## src/rtl/return_pop_sequencer_pkg.sv

```systemverilog
// Shared call-stack definitions: pop sequencer states, SP register-pair indices,
// the empty-stack base shared with the push path, and the pop-legality rule.
package return_pop_sequencer_pkg;

  typedef enum logic [2:0] {
    ST_IDLE,
    ST_RD_MSB,
    ST_RD_LSB,
    ST_COMMIT,
    ST_FAULT
  } pop_state_e;

  localparam logic [4:0]  SP_LO_SEL          = 5'b10000;
  localparam logic [4:0]  SP_HI_SEL          = 5'b10001;
  localparam logic [15:0] STACK_BASE_DEFAULT = 16'h0100;

  // A return pop needs two bytes above the empty-stack base; 17-bit compare so
  // a base near the top of the address space cannot wrap the limit.
  function automatic logic pop_allowed(input logic [15:0] sp, input logic [15:0] base);
    logic [16:0] limit;
    limit = {1'b0, base} + 17'd2;
    return ({1'b0, sp} >= limit);
  endfunction

endpackage

```

## src/rtl/return_pop_sequencer_if.sv

```systemverilog
// Control, stack-pointer and RAM read-port signals between the CPU control path
// and the return-address pop sequencer.
interface return_pop_sequencer_if;

  logic        start;
  logic [15:0] sp_in;
  logic [7:0]  ram_data;
  logic        busy;
  logic [15:0] ram_addr;
  logic        ram_re;
  logic [15:0] sp_out;
  logic        sp_we;
  logic [15:0] return_addr;
  logic        done;
  logic        underflow;

  modport master (
    output start, sp_in, ram_data,
    input  busy, ram_addr, ram_re, sp_out, sp_we, return_addr, done, underflow
  );

  modport slave (
    input  start, sp_in, ram_data,
    output busy, ram_addr, ram_re, sp_out, sp_we, return_addr, done, underflow
  );

endinterface

```

## src/rtl/return_pop_sequencer_ram_read_slot.sv

```systemverilog
// One RAM byte read: holds the address for RAM_LATENCY+1 cycles and flags the
// cycle in which the read data is valid so the caller can capture it.
module return_pop_sequencer_ram_read_slot #(
  parameter int unsigned RAM_LATENCY = 1
) (
  input  logic        clk_i,
  input  logic        rst_i,
  input  logic        go_i,
  input  logic [15:0] addr_i,
  input  logic [7:0]  ram_data_i,
  output logic [15:0] ram_addr_o,
  output logic        ram_re_o,
  output logic [7:0]  byte_o,
  output logic        valid_o
);

  localparam logic [2:0] LAST_CNT = 3'(RAM_LATENCY);

  logic [2:0] cnt_q, cnt_d;

  // Counter wraps to 0 on the capture cycle so back-to-back reads restart cleanly.
  always_comb begin
    cnt_d   = '0;
    valid_o = 1'b0;
    if (go_i) begin
      if (cnt_q == LAST_CNT) begin
        valid_o = 1'b1;
      end else begin
        cnt_d = cnt_q + 3'd1;
      end
    end
  end

  always_ff @(posedge clk_i) begin
    if (rst_i) begin
      cnt_q <= '0;
    end else begin
      cnt_q <= cnt_d;
    end
  end

  assign ram_addr_o = go_i ? addr_i : '0;
  assign ram_re_o   = go_i;
  assign byte_o     = ram_data_i;

endmodule

```

## src/rtl/return_pop_sequencer.sv

```systemverilog
// Call-stack return path: pops MSB then LSB of the return address from RAM and
// hands back the address plus the decremented SP for the SP register pair.
module return_pop_sequencer
  import return_pop_sequencer_pkg::*;
#(
  parameter logic [15:0] STACK_BASE  = STACK_BASE_DEFAULT,
  parameter int unsigned RAM_LATENCY = 1
) (
  input logic                  clk_i,
  input logic                  rst_i,
  return_pop_sequencer_if.slave bus
);

  pop_state_e  state_q, state_d;
  logic [15:0] sp_q, sp_d;
  logic [7:0]  msb_q, msb_d;
  logic [15:0] ret_q, ret_d;
  logic [15:0] sp_out_q, sp_out_d;

  logic        slot_go;
  logic [15:0] slot_addr;
  logic [7:0]  slot_byte;
  logic        slot_valid;

  // One read slot serves both bytes; only the address differs per state.
  assign slot_go   = (state_q == ST_RD_MSB) || (state_q == ST_RD_LSB);
  assign slot_addr = (state_q == ST_RD_LSB) ? (sp_q - 16'd1) : sp_q;

  return_pop_sequencer_ram_read_slot #(
    .RAM_LATENCY(RAM_LATENCY)
  ) u_slot (
    .clk_i      (clk_i),
    .rst_i      (rst_i),
    .go_i       (slot_go),
    .addr_i     (slot_addr),
    .ram_data_i (bus.ram_data),
    .ram_addr_o (bus.ram_addr),
    .ram_re_o   (bus.ram_re),
    .byte_o     (slot_byte),
    .valid_o    (slot_valid)
  );

  always_comb begin
    state_d  = state_q;
    sp_d     = sp_q;
    msb_d    = msb_q;
    ret_d    = ret_q;
    sp_out_d = sp_out_q;
    case (state_q)
      ST_IDLE: begin
        if (bus.start) begin
          if (pop_allowed(bus.sp_in, STACK_BASE)) begin
            sp_d    = bus.sp_in;
            state_d = ST_RD_MSB;
          end else begin
            state_d = ST_FAULT;
          end
        end
      end
      ST_RD_MSB: begin
        if (slot_valid) begin
          msb_d   = slot_byte;
          state_d = ST_RD_LSB;
        end
      end
      ST_RD_LSB: begin
        // Return address and new SP are registered here so both are stable in COMMIT.
        if (slot_valid) begin
          ret_d    = {msb_q, slot_byte};
          sp_out_d = sp_q - 16'd2;
          state_d  = ST_COMMIT;
        end
      end
      ST_COMMIT: state_d = ST_IDLE;
      ST_FAULT:  state_d = ST_IDLE;
      default:   state_d = ST_IDLE;
    endcase
  end

  always_ff @(posedge clk_i) begin
    if (rst_i) begin
      state_q  <= ST_IDLE;
      sp_q     <= '0;
      msb_q    <= '0;
      ret_q    <= '0;
      sp_out_q <= '0;
    end else begin
      state_q  <= state_d;
      sp_q     <= sp_d;
      msb_q    <= msb_d;
      ret_q    <= ret_d;
      sp_out_q <= sp_out_d;
    end
  end

  assign bus.busy        = (state_q != ST_IDLE);
  assign bus.done        = (state_q == ST_COMMIT) || (state_q == ST_FAULT);
  assign bus.sp_we       = (state_q == ST_COMMIT);
  assign bus.underflow   = (state_q == ST_FAULT);
  assign bus.sp_out      = sp_out_q;
  assign bus.return_addr = ret_q;

endmodule

```

## src/flat_wrapper.sv

```systemverilog
// flat-port wrapper written by rule: the top's interface ports become plain ports
module return_pop_sequencer_flat import return_pop_sequencer_pkg::*;
#(
  parameter logic [15:0] STACK_BASE  = STACK_BASE_DEFAULT,
  parameter int unsigned RAM_LATENCY = 1
)
  (clk_i, rst_i, bus_start, bus_sp_in, bus_ram_data, bus_busy, bus_ram_addr, bus_ram_re, bus_sp_out, bus_sp_we, bus_return_addr, bus_done, bus_underflow);
  return_pop_sequencer_if bus_i ();
  input logic clk_i;
  input logic rst_i;
  input wire logic [$bits(bus_i.start)-1:0] bus_start;
  input wire logic [$bits(bus_i.sp_in)-1:0] bus_sp_in;
  input wire logic [$bits(bus_i.ram_data)-1:0] bus_ram_data;
  output wire logic [$bits(bus_i.busy)-1:0] bus_busy;
  output wire logic [$bits(bus_i.ram_addr)-1:0] bus_ram_addr;
  output wire logic [$bits(bus_i.ram_re)-1:0] bus_ram_re;
  output wire logic [$bits(bus_i.sp_out)-1:0] bus_sp_out;
  output wire logic [$bits(bus_i.sp_we)-1:0] bus_sp_we;
  output wire logic [$bits(bus_i.return_addr)-1:0] bus_return_addr;
  output wire logic [$bits(bus_i.done)-1:0] bus_done;
  output wire logic [$bits(bus_i.underflow)-1:0] bus_underflow;
  assign bus_i.start = bus_start;
  assign bus_i.sp_in = bus_sp_in;
  assign bus_i.ram_data = bus_ram_data;
  assign bus_busy = bus_i.busy;
  assign bus_ram_addr = bus_i.ram_addr;
  assign bus_ram_re = bus_i.ram_re;
  assign bus_sp_out = bus_i.sp_out;
  assign bus_sp_we = bus_i.sp_we;
  assign bus_return_addr = bus_i.return_addr;
  assign bus_done = bus_i.done;
  assign bus_underflow = bus_i.underflow;
  return_pop_sequencer #(.STACK_BASE(STACK_BASE), .RAM_LATENCY(RAM_LATENCY)) u_core (.clk_i(clk_i), .rst_i(rst_i), .bus(bus_i));
endmodule
```

## config.mk

```make
export PLATFORM = asap7
export DESIGN_NAME = return_pop_sequencer_flat
export DESIGN_NICKNAME = d
export VERILOG_FILES = /design/src/rtl/return_pop_sequencer_pkg.sv /design/src/rtl/return_pop_sequencer_if.sv /design/src/rtl/return_pop_sequencer_ram_read_slot.sv /design/src/rtl/return_pop_sequencer.sv /design/src/flat_wrapper.sv
export SDC_FILE = /design/constraint.sdc
export NUM_CORES = 1
export LEC_CHECK = 0
export BUFFER_PORTS_ARGS = -buffer_cell BUFx4_ASAP7_75t_R
export CORE_ASPECT_RATIO = 0.5
export CORE_MARGIN = 3
export CORE_UTILIZATION = 30
export CORNER = WC
export CTS_BUF_LIST = BUFx2_ASAP7_75t_R
export DETAILED_ROUTE_END_ITERATION = 10
export GPL_ROUTABILITY_DRIVEN = 0
export PLACE_DENSITY = 0.46
export SKIP_LAST_GASP = 1
export SYNTH_ARGS = -nofsm -noshare
export SYNTH_HDL_FRONTEND = slang
export SYNTH_SLANG_ARGS = --single-unit
```

## constraint.sdc

```tcl
# times in ps, capacitances in fF
create_clock -name clk_i -period 720 [get_ports clk_i]
set_clock_uncertainty 5 [all_clocks]
set_input_delay 144 -clock clk_i [delete_from_list [all_inputs] [get_ports clk_i]]
set_output_delay 144 -clock clk_i [all_outputs]
set_load 2 [all_outputs]
```

* Word-level counts from Yosys, hierarchy flattened
Cells that the tools add are included.
** Storage, ports and cells
- Input port bits :: 27
- Logic and storage cells :: 37
- Output and inout port bits :: 53
- Register bits after elaboration :: 62
** Cells by class
- Add/sub/neg operators :: 3
- Muxes and demuxes :: 9
- Bitwise logic cells :: 1
- $lt $le $gt $ge :: 1
- Equality and inequality tests :: 8
- Reduce and logical (&&, ||, !) cells :: 9
** Operator list (count)
- two-way mux 16 bit :: 2
- greater-or-equal comparator 16 x 9 -> 1 bit, second input constant :: 1
- subtractor 16 x 1 -> 16 bit, second input constant :: 1
- subtractor 16 x 2 -> 16 bit, second input constant :: 1
- two-way mux 3 bit :: 4
- one-hot mux 3 bit (3 select lines) :: 1
- equality test 3 x 1 -> 1 bit, second input constant :: 2
- equality test 3 x 2 -> 1 bit, second input constant :: 2
- AND reduction 3 bit :: 2
- != test 2 x 1 -> 1 bit, second input constant :: 2
- AND reduction 2 bit :: 2
- adder 3 x 1 -> 3 bit, second input constant :: 1
- equality test 3 bit, second input constant :: 1
- logical NOT 3 bit :: 1
- nonzero test 3 bit :: 1
- OR reduction 3 bit :: 1
- logical OR 1 bit :: 2
- two-way mux 1 bit :: 2
- != test 2 bit, second input constant :: 1
- inverter 1 bit :: 1

* Longest topological paths before layout
Gate-level depths: netlist of the first run.
- Word-level depth :: 5
- Gate-level depth with buffers :: 8
- Depth with buffers taken out :: 5

* Modules after synthesis
A second synthesis of the first run with hierarchy kept.
** Second synthesis, totals
- Cells, all modules :: 439
- Area total of the unflattened synthesis :: 52.911 sq um
** By module, submodules not included
- return_pop_sequencer :: cells an instance 396, sequential area each 17.204 sq um, area an instance 48.624 sq um, times used 1
- return_pop_sequencer_ram_read_slot :: cells an instance 43, sequential area each 0.875 sq um, area an instance 4.287 sq um, times used 1

* Worst setup path after synthesis of the first run
OpenSTA, ideal clock, no wires.
- Path kind :: reg2out
- From :: register u_core.state_q[1]
- To :: output bus_ram_addr[13]
- Required time :: 571.0 ps
- Data arrival time :: 397.1 ps
- Stages on the path, launching flop included :: 7
- Path buffers :: 1
- Slack :: 173.9 ps
- Cell sequence :: DFFHQNx1 -> INVx3 -> AND4x1 -> BUFx2 -> AND3x1 -> XNOR2x2 -> AND2x2
** On the way
- Cells in the longest elaborated chain, start to end :: 3
- Elaborated cells on any way between the ends :: 5
- Those cells by class :: eq/ne: 2; mux: 2; reduce/logical: 1
** Ends and longest elaborated chain
- start, declared :: line return_pop_sequencer.sv:14 : pop_state_e state_q, state_d;
- start signal, assigned :: line return_pop_sequencer.sv:88 : state_q <= state_d;
- equality test 3 x 2 -> 1 bit or equality test 3 x 1 -> 1 bit (tied branches) :: line return_pop_sequencer.sv:26, return_pop_sequencer.sv:27
- two-way mux 16 bit or logical OR 1 bit (tied branches) :: line return_pop_sequencer.sv:27, return_pop_sequencer.sv:26
- two-way mux 16 bit * :: line return_pop_sequencer_ram_read_slot.sv:42 : assign ram_addr_o = go_i ? addr_i : '0;
- end, declared :: line flat_wrapper.sv:15 : output wire logic [$bits(bus_i.ram_addr)-1:0] bus_ram_addr;
Every way passes the cells marked *; elsewhere a longest branch is shown, timed or not.

* Final worst setup path of the first run
- From :: register u_core.sp_q[12]
- To :: output bus_ram_addr[15]
** On the way
- Cells in the longest elaborated chain, start to end :: 3
** Ends and longest elaborated chain
- start, declared :: line return_pop_sequencer.sv:15 : logic [15:0] sp_q, sp_d;
- start signal, assigned :: line return_pop_sequencer.sv:89 : sp_q <= sp_d;
- subtractor 16 x 1 -> 16 bit :: line return_pop_sequencer.sv:27 : assign slot_addr = (state_q == ST_RD_LSB) ? (sp_q - 16'd1) : sp_q;
- two-way mux 16 bit :: line return_pop_sequencer.sv:27
- two-way mux 16 bit :: line return_pop_sequencer_ram_read_slot.sv:42
No other way between the ends.

==> results by group, run 1 <==
Final layout
  – Share of cells above drive strength 1: 0.486
  – Design area: 56.9 µm²
  – Area growth from synthesis to layout: 12.3%
  – Final core utilization: 0.349
  – Most frequent cells in the layout: BUFx4, DFFHQNx1, INVx1, OA211x2, AO21x1
  – Final #Nets: approximately 490
  – Antenna cells: 0
  – Most common cell after layout, fill and taps aside: BUFx4

STA
  – Final Slew Violations: 0
  – Fraction of the cycle the final worst path needs: 0.972
  – Worst slew margin: 0.452
  – Final Hold Fails: 0
  – Worst-Margin Slew: approximately 180 ps
  – Setup ws final: just over 20 ps
  – Endpoints failing setup: 0
  – Final min period: roughly 700 ps
  – RSZ-0062 raised after global routing: yes
  – Fmax: between 1 and 1.5 GHz

Global route
  – GRT overflow: 0
  – Vias in the first global route: around 3200
  – First-pass GRT wire length: 1.87 mm
  – GR Util All Layers: 0.0408
  – Largest net degree at the start of global routing: 37

Route
  – Avg WL per Cell: 2.39 µm
  – Final wirelength: 1.26 mm
  – # DRC: 0
  – Drt first pass iters: 4
  – DRT iter0 DRCs: 38
  – Drt via density: between 6 and 7
  – Total number of vias: ~3500
  – Routed Antenna Nets: 0

Worst setup path
  – Worst flop-to-flop path startpoint: u_core.u_slot.cnt_q[0]
  – Reg2reg setup slack: roughly 240 ps
  – Required time of the critical path: around 570 ps
  – Worst Reg2Reg Path Length in Cells: 6
  – Crit path DAT: between 500 and 600 ps
  – CP Capture Type: primary output
  – Worst Setup Path Type: reg -> out
  – Setup crit start: u_core.sp_q[12]
  – CP Launch Type: register
  – R2r endpoint: u_core.bus.sp_out[13]
  – CP endpoint: bus_ram_addr[15]
  – Crit-path max FO: 6

Run
  – MaxCap Viol Count: 0

Power
  – Pwr/cell area: ~3000 nW/µm²
  – Worst VDD drop: between 0.6 and 0.7 mV
  – Static leakage: ~0.87 µW

Logic synthesis
  – FFs w/ async S/R, synth: 0
  – Flops & latches, synth: 62
  – Seq/Total Area, Yosys: 0.357
  – Mapped Cells: around 420
  – Syn. warnings: 1
  – Yosys cell types: 26
  – Avg Inst Size Synth: about 0.12 µm²
  – Synth Net Count: 449
  – Main flop type after synthesis: DFFHQNx1
  – Post-synthesis cell area: around 51 µm²

Place
  – # port buffers: roughly 80
  – Worst slack, placed: between 90 and 100 ps
  – Detailed Place HPWL: 970 µm
  – Placed instance area: roughly 55 µm²

Floorplan
  – Site Rows: 33
  – I/O pin cnt: 80
  – Die area: between 300 and 400 µm²
  – Core footprint: 163 µm²
  – Starting Density: 0.311
  – Die height: between 15 and 20 µm
  – Width of the die: roughly 24 µm

CTS
  – Number of clock sinks: 62
  – Num CTS Buffers: 9
  – Reg clk slew, reported paths: 51 ps
  – Clk Latency, worst-skew pair: about 97 ps
  – TritonCTS clock tree: done
  – CTS max path bufs: 2
  – Clock root cell: BUFx2
  – H-tree depth: 3
  – # hold bufs at CTS: 0

Min path
  – Hold WC Path Type: in -> reg

Run status
  – Status: finished, final reports clean
-- worst max-delay path: stages (launching register included) --
cell	delay (ps)
DFFHQNx1	117
AND5x1	83
AND4x2	77
AND3x1	50
XNOR2x2	56
AND2x2	29
BUFx4	43
-- cell type report --
type / count / area [µm²]
sequential: 62 / 18.1
inverter: 53 / 2.36
tap: 66 / 1.92
clock inverter: 5 / 0.321
timing repair buffer: 102 / 9.77
multi-input combinational: 230 / 23.7
clock buffer: 11 / 0.802
fill: 850 / 106
-- Yosys cell counts, types with 2 or more instances --
cell      count  area share
AND4x1        8       0.016
AND5x1        2      0.0046
OR3x1         9       0.016
XOR2x2        2      0.0063
AND2x2       19       0.033
NAND2x1      21       0.036
BUFx6f       12       0.035
AO22x1        2      0.0052
OR4x1         4      0.0081
AO21x1       36       0.062
INVx1        52       0.045
OA21x2       18       0.036
AND3x1       19       0.033
OAI21x1       6       0.014
AOI21x1      11       0.025
NOR2x1       10       0.017
OA211x2      47        0.11
DFFHQNx1     62        0.36
BUFx3         8       0.014
OR2x2         3      0.0052
XNOR2x2      11       0.035
BUFx2        56       0.081
-- sequential cells by signal, summed over array words and instances (netlist names) --
signal and cells:
u_core.bus.return_addr 16, u_core.bus.sp_out 16, u_core.sp_q 16, u_core.msb_q 8, u_core.state_q 3, u_core.u_slot.cnt_q 3
-- layer usage --
metal  wire length, µm  vias up  track usage
M3                 546      152       0.0736
M1                   -     1441            -
M7                   0        -            0
M2                 514     1854       0.0858
M5                  99        0       0.0204
M6                   0        0            0
M4                 102       59       0.0205
-- worst min path at each step --
stage / startpoint / end / slack (ps) / depth (start not counted)
after floorplan: u_core.bus.sp_out[15] / u_core.bus.sp_out[15] / 90 / 2
after global placement: u_core.bus.sp_out[15] / u_core.bus.sp_out[15] / 94 / 2
after detailed placement: u_core.bus.sp_out[15] / u_core.bus.sp_out[15] / 93 / 2
after CTS: rst_i / u_core.sp_q[1] / 70 / 2
after global routing: rst_i / u_core.sp_q[1] / 67 / 2
final: rst_i / u_core.sp_q[1] / 75 / 2
-- per-stage QoR --
| step | instances | hold slack [ps] | total power, µW | setup TNS (ps) |
|---|---|---|---|---|
| finish | 529 | 74.5 | 169 | 0 |
| global route | 529 | 66.9 | 176 | -2.68 |
| CTS | 517 | 70.1 | 170 | 0 |
| detailed placement | 501 | 93.0 | 129 | 0 |
| global placement | 501 | 94.4 | 129 | 0 |
| floorplan | 422 | 90.1 | 124 | 0 |
-- power by group --
group          internal [µW]  switching (µW)
registers               83.7            2.78
clock network           13.6            29.4
logic                   20.3            18.7
-- logic make-up (layout without fill, tap and decap cells) --
logic type | after synthesis | in the layout | synth area share
XOR/XNOR | 13 | 13 | 0.0411
buffers and inverters | 130 | 171 | 0.177
AO/OA/AOI/OAI | 120 | 120 | 0.251
flip-flops | 62 | 62 | 0.357
AND/OR/NAND/NOR | 97 | 97 | 0.174
-- what timing repair did --
item                                    CTS  global route
cloned                                    0             0
setup buffers                             0            12
gates resized for setup                   2             2
endpoints found under the setup margin    6             5
Power figures use the tool's default switching activity.
==> run 2: changes to the inputs <==
- BUFFER_PORTS_ARGS: -buffer_cell BUFx4_ASAP7_75t_R -> -buffer_cell BUFx2_ASAP7_75t_R
==> results by group, run 2 (same netlist as run 1, synthesis figures left out) <==
Power
  – Worst VDD drop: 0.668 mV (+1.4%)
  – Pwr/cell area: 3070 nW/µm² (+3.1%)
  – Static leakage: 0.750 µW (-14%)
  – Total Power: 166 µW (-2.0%)

Route
  – M2 Wirelength: 515 µm (+0.19%)
  – M3 WL post-DR: 571 µm (+4.6%)
  – Drt first pass iters: 4 (unchanged)
  – DRT iter0 DRCs: 114 (+200%)
  – # DRC: 0 (unchanged)
  – Drt via density: 6.79 (+2.4%)
  – Total number of vias: 3544 (+1.1%)
  – Final wirelength: 1.29 mm (+2.1%)
  – Avg WL per Cell: 2.47 µm (+3.5%)
  – Routed Antenna Nets: 0 (unchanged)
  – M4 WL post-DR: 109 µm (+6.9%)

Worst setup path
  – Worst Setup Path Type: reg -> out
  – CP Capture Type: primary output
  – Crit-path max FO: 6 (unchanged)
  – CP Launch Type: register
  – Required time of the critical path: 571 ps (about the same)
  – Crit path DAT: 550 ps (about the same)

Floorplan
  – Core footprint: 163 µm² (unchanged)
  – Die area: 370 µm² (unchanged)
  – Site Rows: 33 (unchanged)
  – I/O pin cnt: 80 (unchanged)
  – Die height: 15.2 µm (unchanged)
  – Starting Density: 0.311 (unchanged)
  – Width of the die: 24.4 µm (unchanged)

CTS
  – TritonCTS clock tree: done
  – Clock root cell: BUFx2
  – H-tree depth: 3 (unchanged)
  – Clk Latency, worst-skew pair: 96 ps (about the same)
  – CTS max path bufs: 2 (unchanged)
  – Num CTS Buffers: 9 (unchanged)
  – Number of clock sinks: 62 (unchanged)
  – Reg clk slew, reported paths: 52 ps (+2 ps)

Final layout
  – Antenna cells: 0 (unchanged)
  – Filler cells: 837 (-1.5%)
  – Final #Nets: 478 (-1.4%)
  – Most frequent cells in the layout: BUFx2, DFFHQNx1, INVx1, OA211x2, AO21x1
  – Area growth from synthesis to layout: 6.79%
  – Final core utilization: 0.332 (-0.0172)
  – Reg area: 18.1 µm² (about the same)
  – Share of cells above drive strength 1: 0.480 (-0.00570)
  – Design area: 54.1 µm² (-4.9%)
  – Most common cell after layout, fill and taps aside: BUFx2
  – Multi-input gate area in the final layout: 23.7 µm² (unchanged)

STA
  – Final Hold Fails: 0 (unchanged)
  – Final min period: 699 ps (-0.668 ps)
  – Worst hold margin: 80.2 ps (+5.65 ps)
  – Final Slew Violations: 0 (unchanged)
  – Endpoints failing setup: 0 (unchanged)
  – Worst-Margin Slew: 230 ps (+54.4 ps)
  – RSZ-0062 raised after global routing: yes
  – Setup ws final: 21.0 ps (+0.668 ps)
  – Worst slew margin: 0.282 (-0.170)
  – Fraction of the cycle the final worst path needs: 0.971 (about the same)
  – Fmax: 1.43 GHz (about the same)

Place
  – Placed instance area: 52.5 µm² (-4.3%)
  – Detailed Place HPWL: 984 µm (+1.4%)
  – # port buffers: 79 (unchanged)
  – Worst slack, placed: 102 ps (+4.96 ps)

Run
  – MaxCap Viol Count: 0 (unchanged)

Global route
  – Largest net degree at the start of global routing: 49 (+32%)
  – Vias in the first global route: 3283 (+2.7%)
  – GR Util All Layers: 0.0417 (+0.000880)
  – First-pass GRT wire length: 1.90 mm (+1.4%)
  – GRT overflow: 0 (unchanged)

Run status
  – Status: finished, final reports clean

Min path
  – Hold WC Path Type: in -> reg
==> run 2: routing by layer <==
layer	share of wire	GRT usage	vias up
M5	0.072	0.0196	0
M7	0	0	-
M4	0.085	0.0224	63
M6	0	0	0
M1	-	-	1427
M2	0.40	0.0857	1919
M3	0.44	0.0766	135
==> run 2: metrics by stage <==
step | std cells | TNS [ps]
after floorplan | 422 | 0
after global placement | 500 | 0
after detailed placement | 500 | 0
after CTS | 516 | 0
after global routing | 522 | -4.46
final | 522 | 0
==> run 2: what timing repair did <==
action                     in CTS  in global routing
setup buffers                   0                  6
resized for setup               1                  4
hold buffers                    0                  0
setup endpoints to repair       4                  5
==> run 2: critical path, stage by stage (launching register included) <==
cell	delay, ps
DFFHQNx1	122
AND5x1	85
AND4x2	77
AND3x1	50
XNOR2x2	56
AND2x2	29
BUFx2	35
==> run 2: worst paths after layout <==
kind / startpoint / end / slack [ps] / cells past startpoint
worst max-delay path: u_core.sp_q[9] / bus_ram_addr[15] / 21 / 6
worst min-delay path: rst_i / u_core.sp_q[1] / 80 / 2
worst max register to register: u_core.u_slot.cnt_q[0] / u_core.bus.return_addr[4] / 221 / 5
worst min register to register: u_core.bus.sp_out[15] / u_core.bus.sp_out[15] / 94 / 2
==> run 2: final cells by class <==
type	count	area share
flip-flops and latches	62	0.335
clock buffers	10	0.0135
multi-input cells	230	0.437
inverters	53	0.0436
well taps	66	0.0356
clock inverters	6	0.00700
repair buffers	95	0.129
==> run 2: power breakdown <==
part / internal, µW / switching [µW] / total, µW
logic: 17.5 / 17.7 / 35.8
clock network: 12.9 / 29.9 / 42.8
registers: 83.7 / 3.53 / 87.4
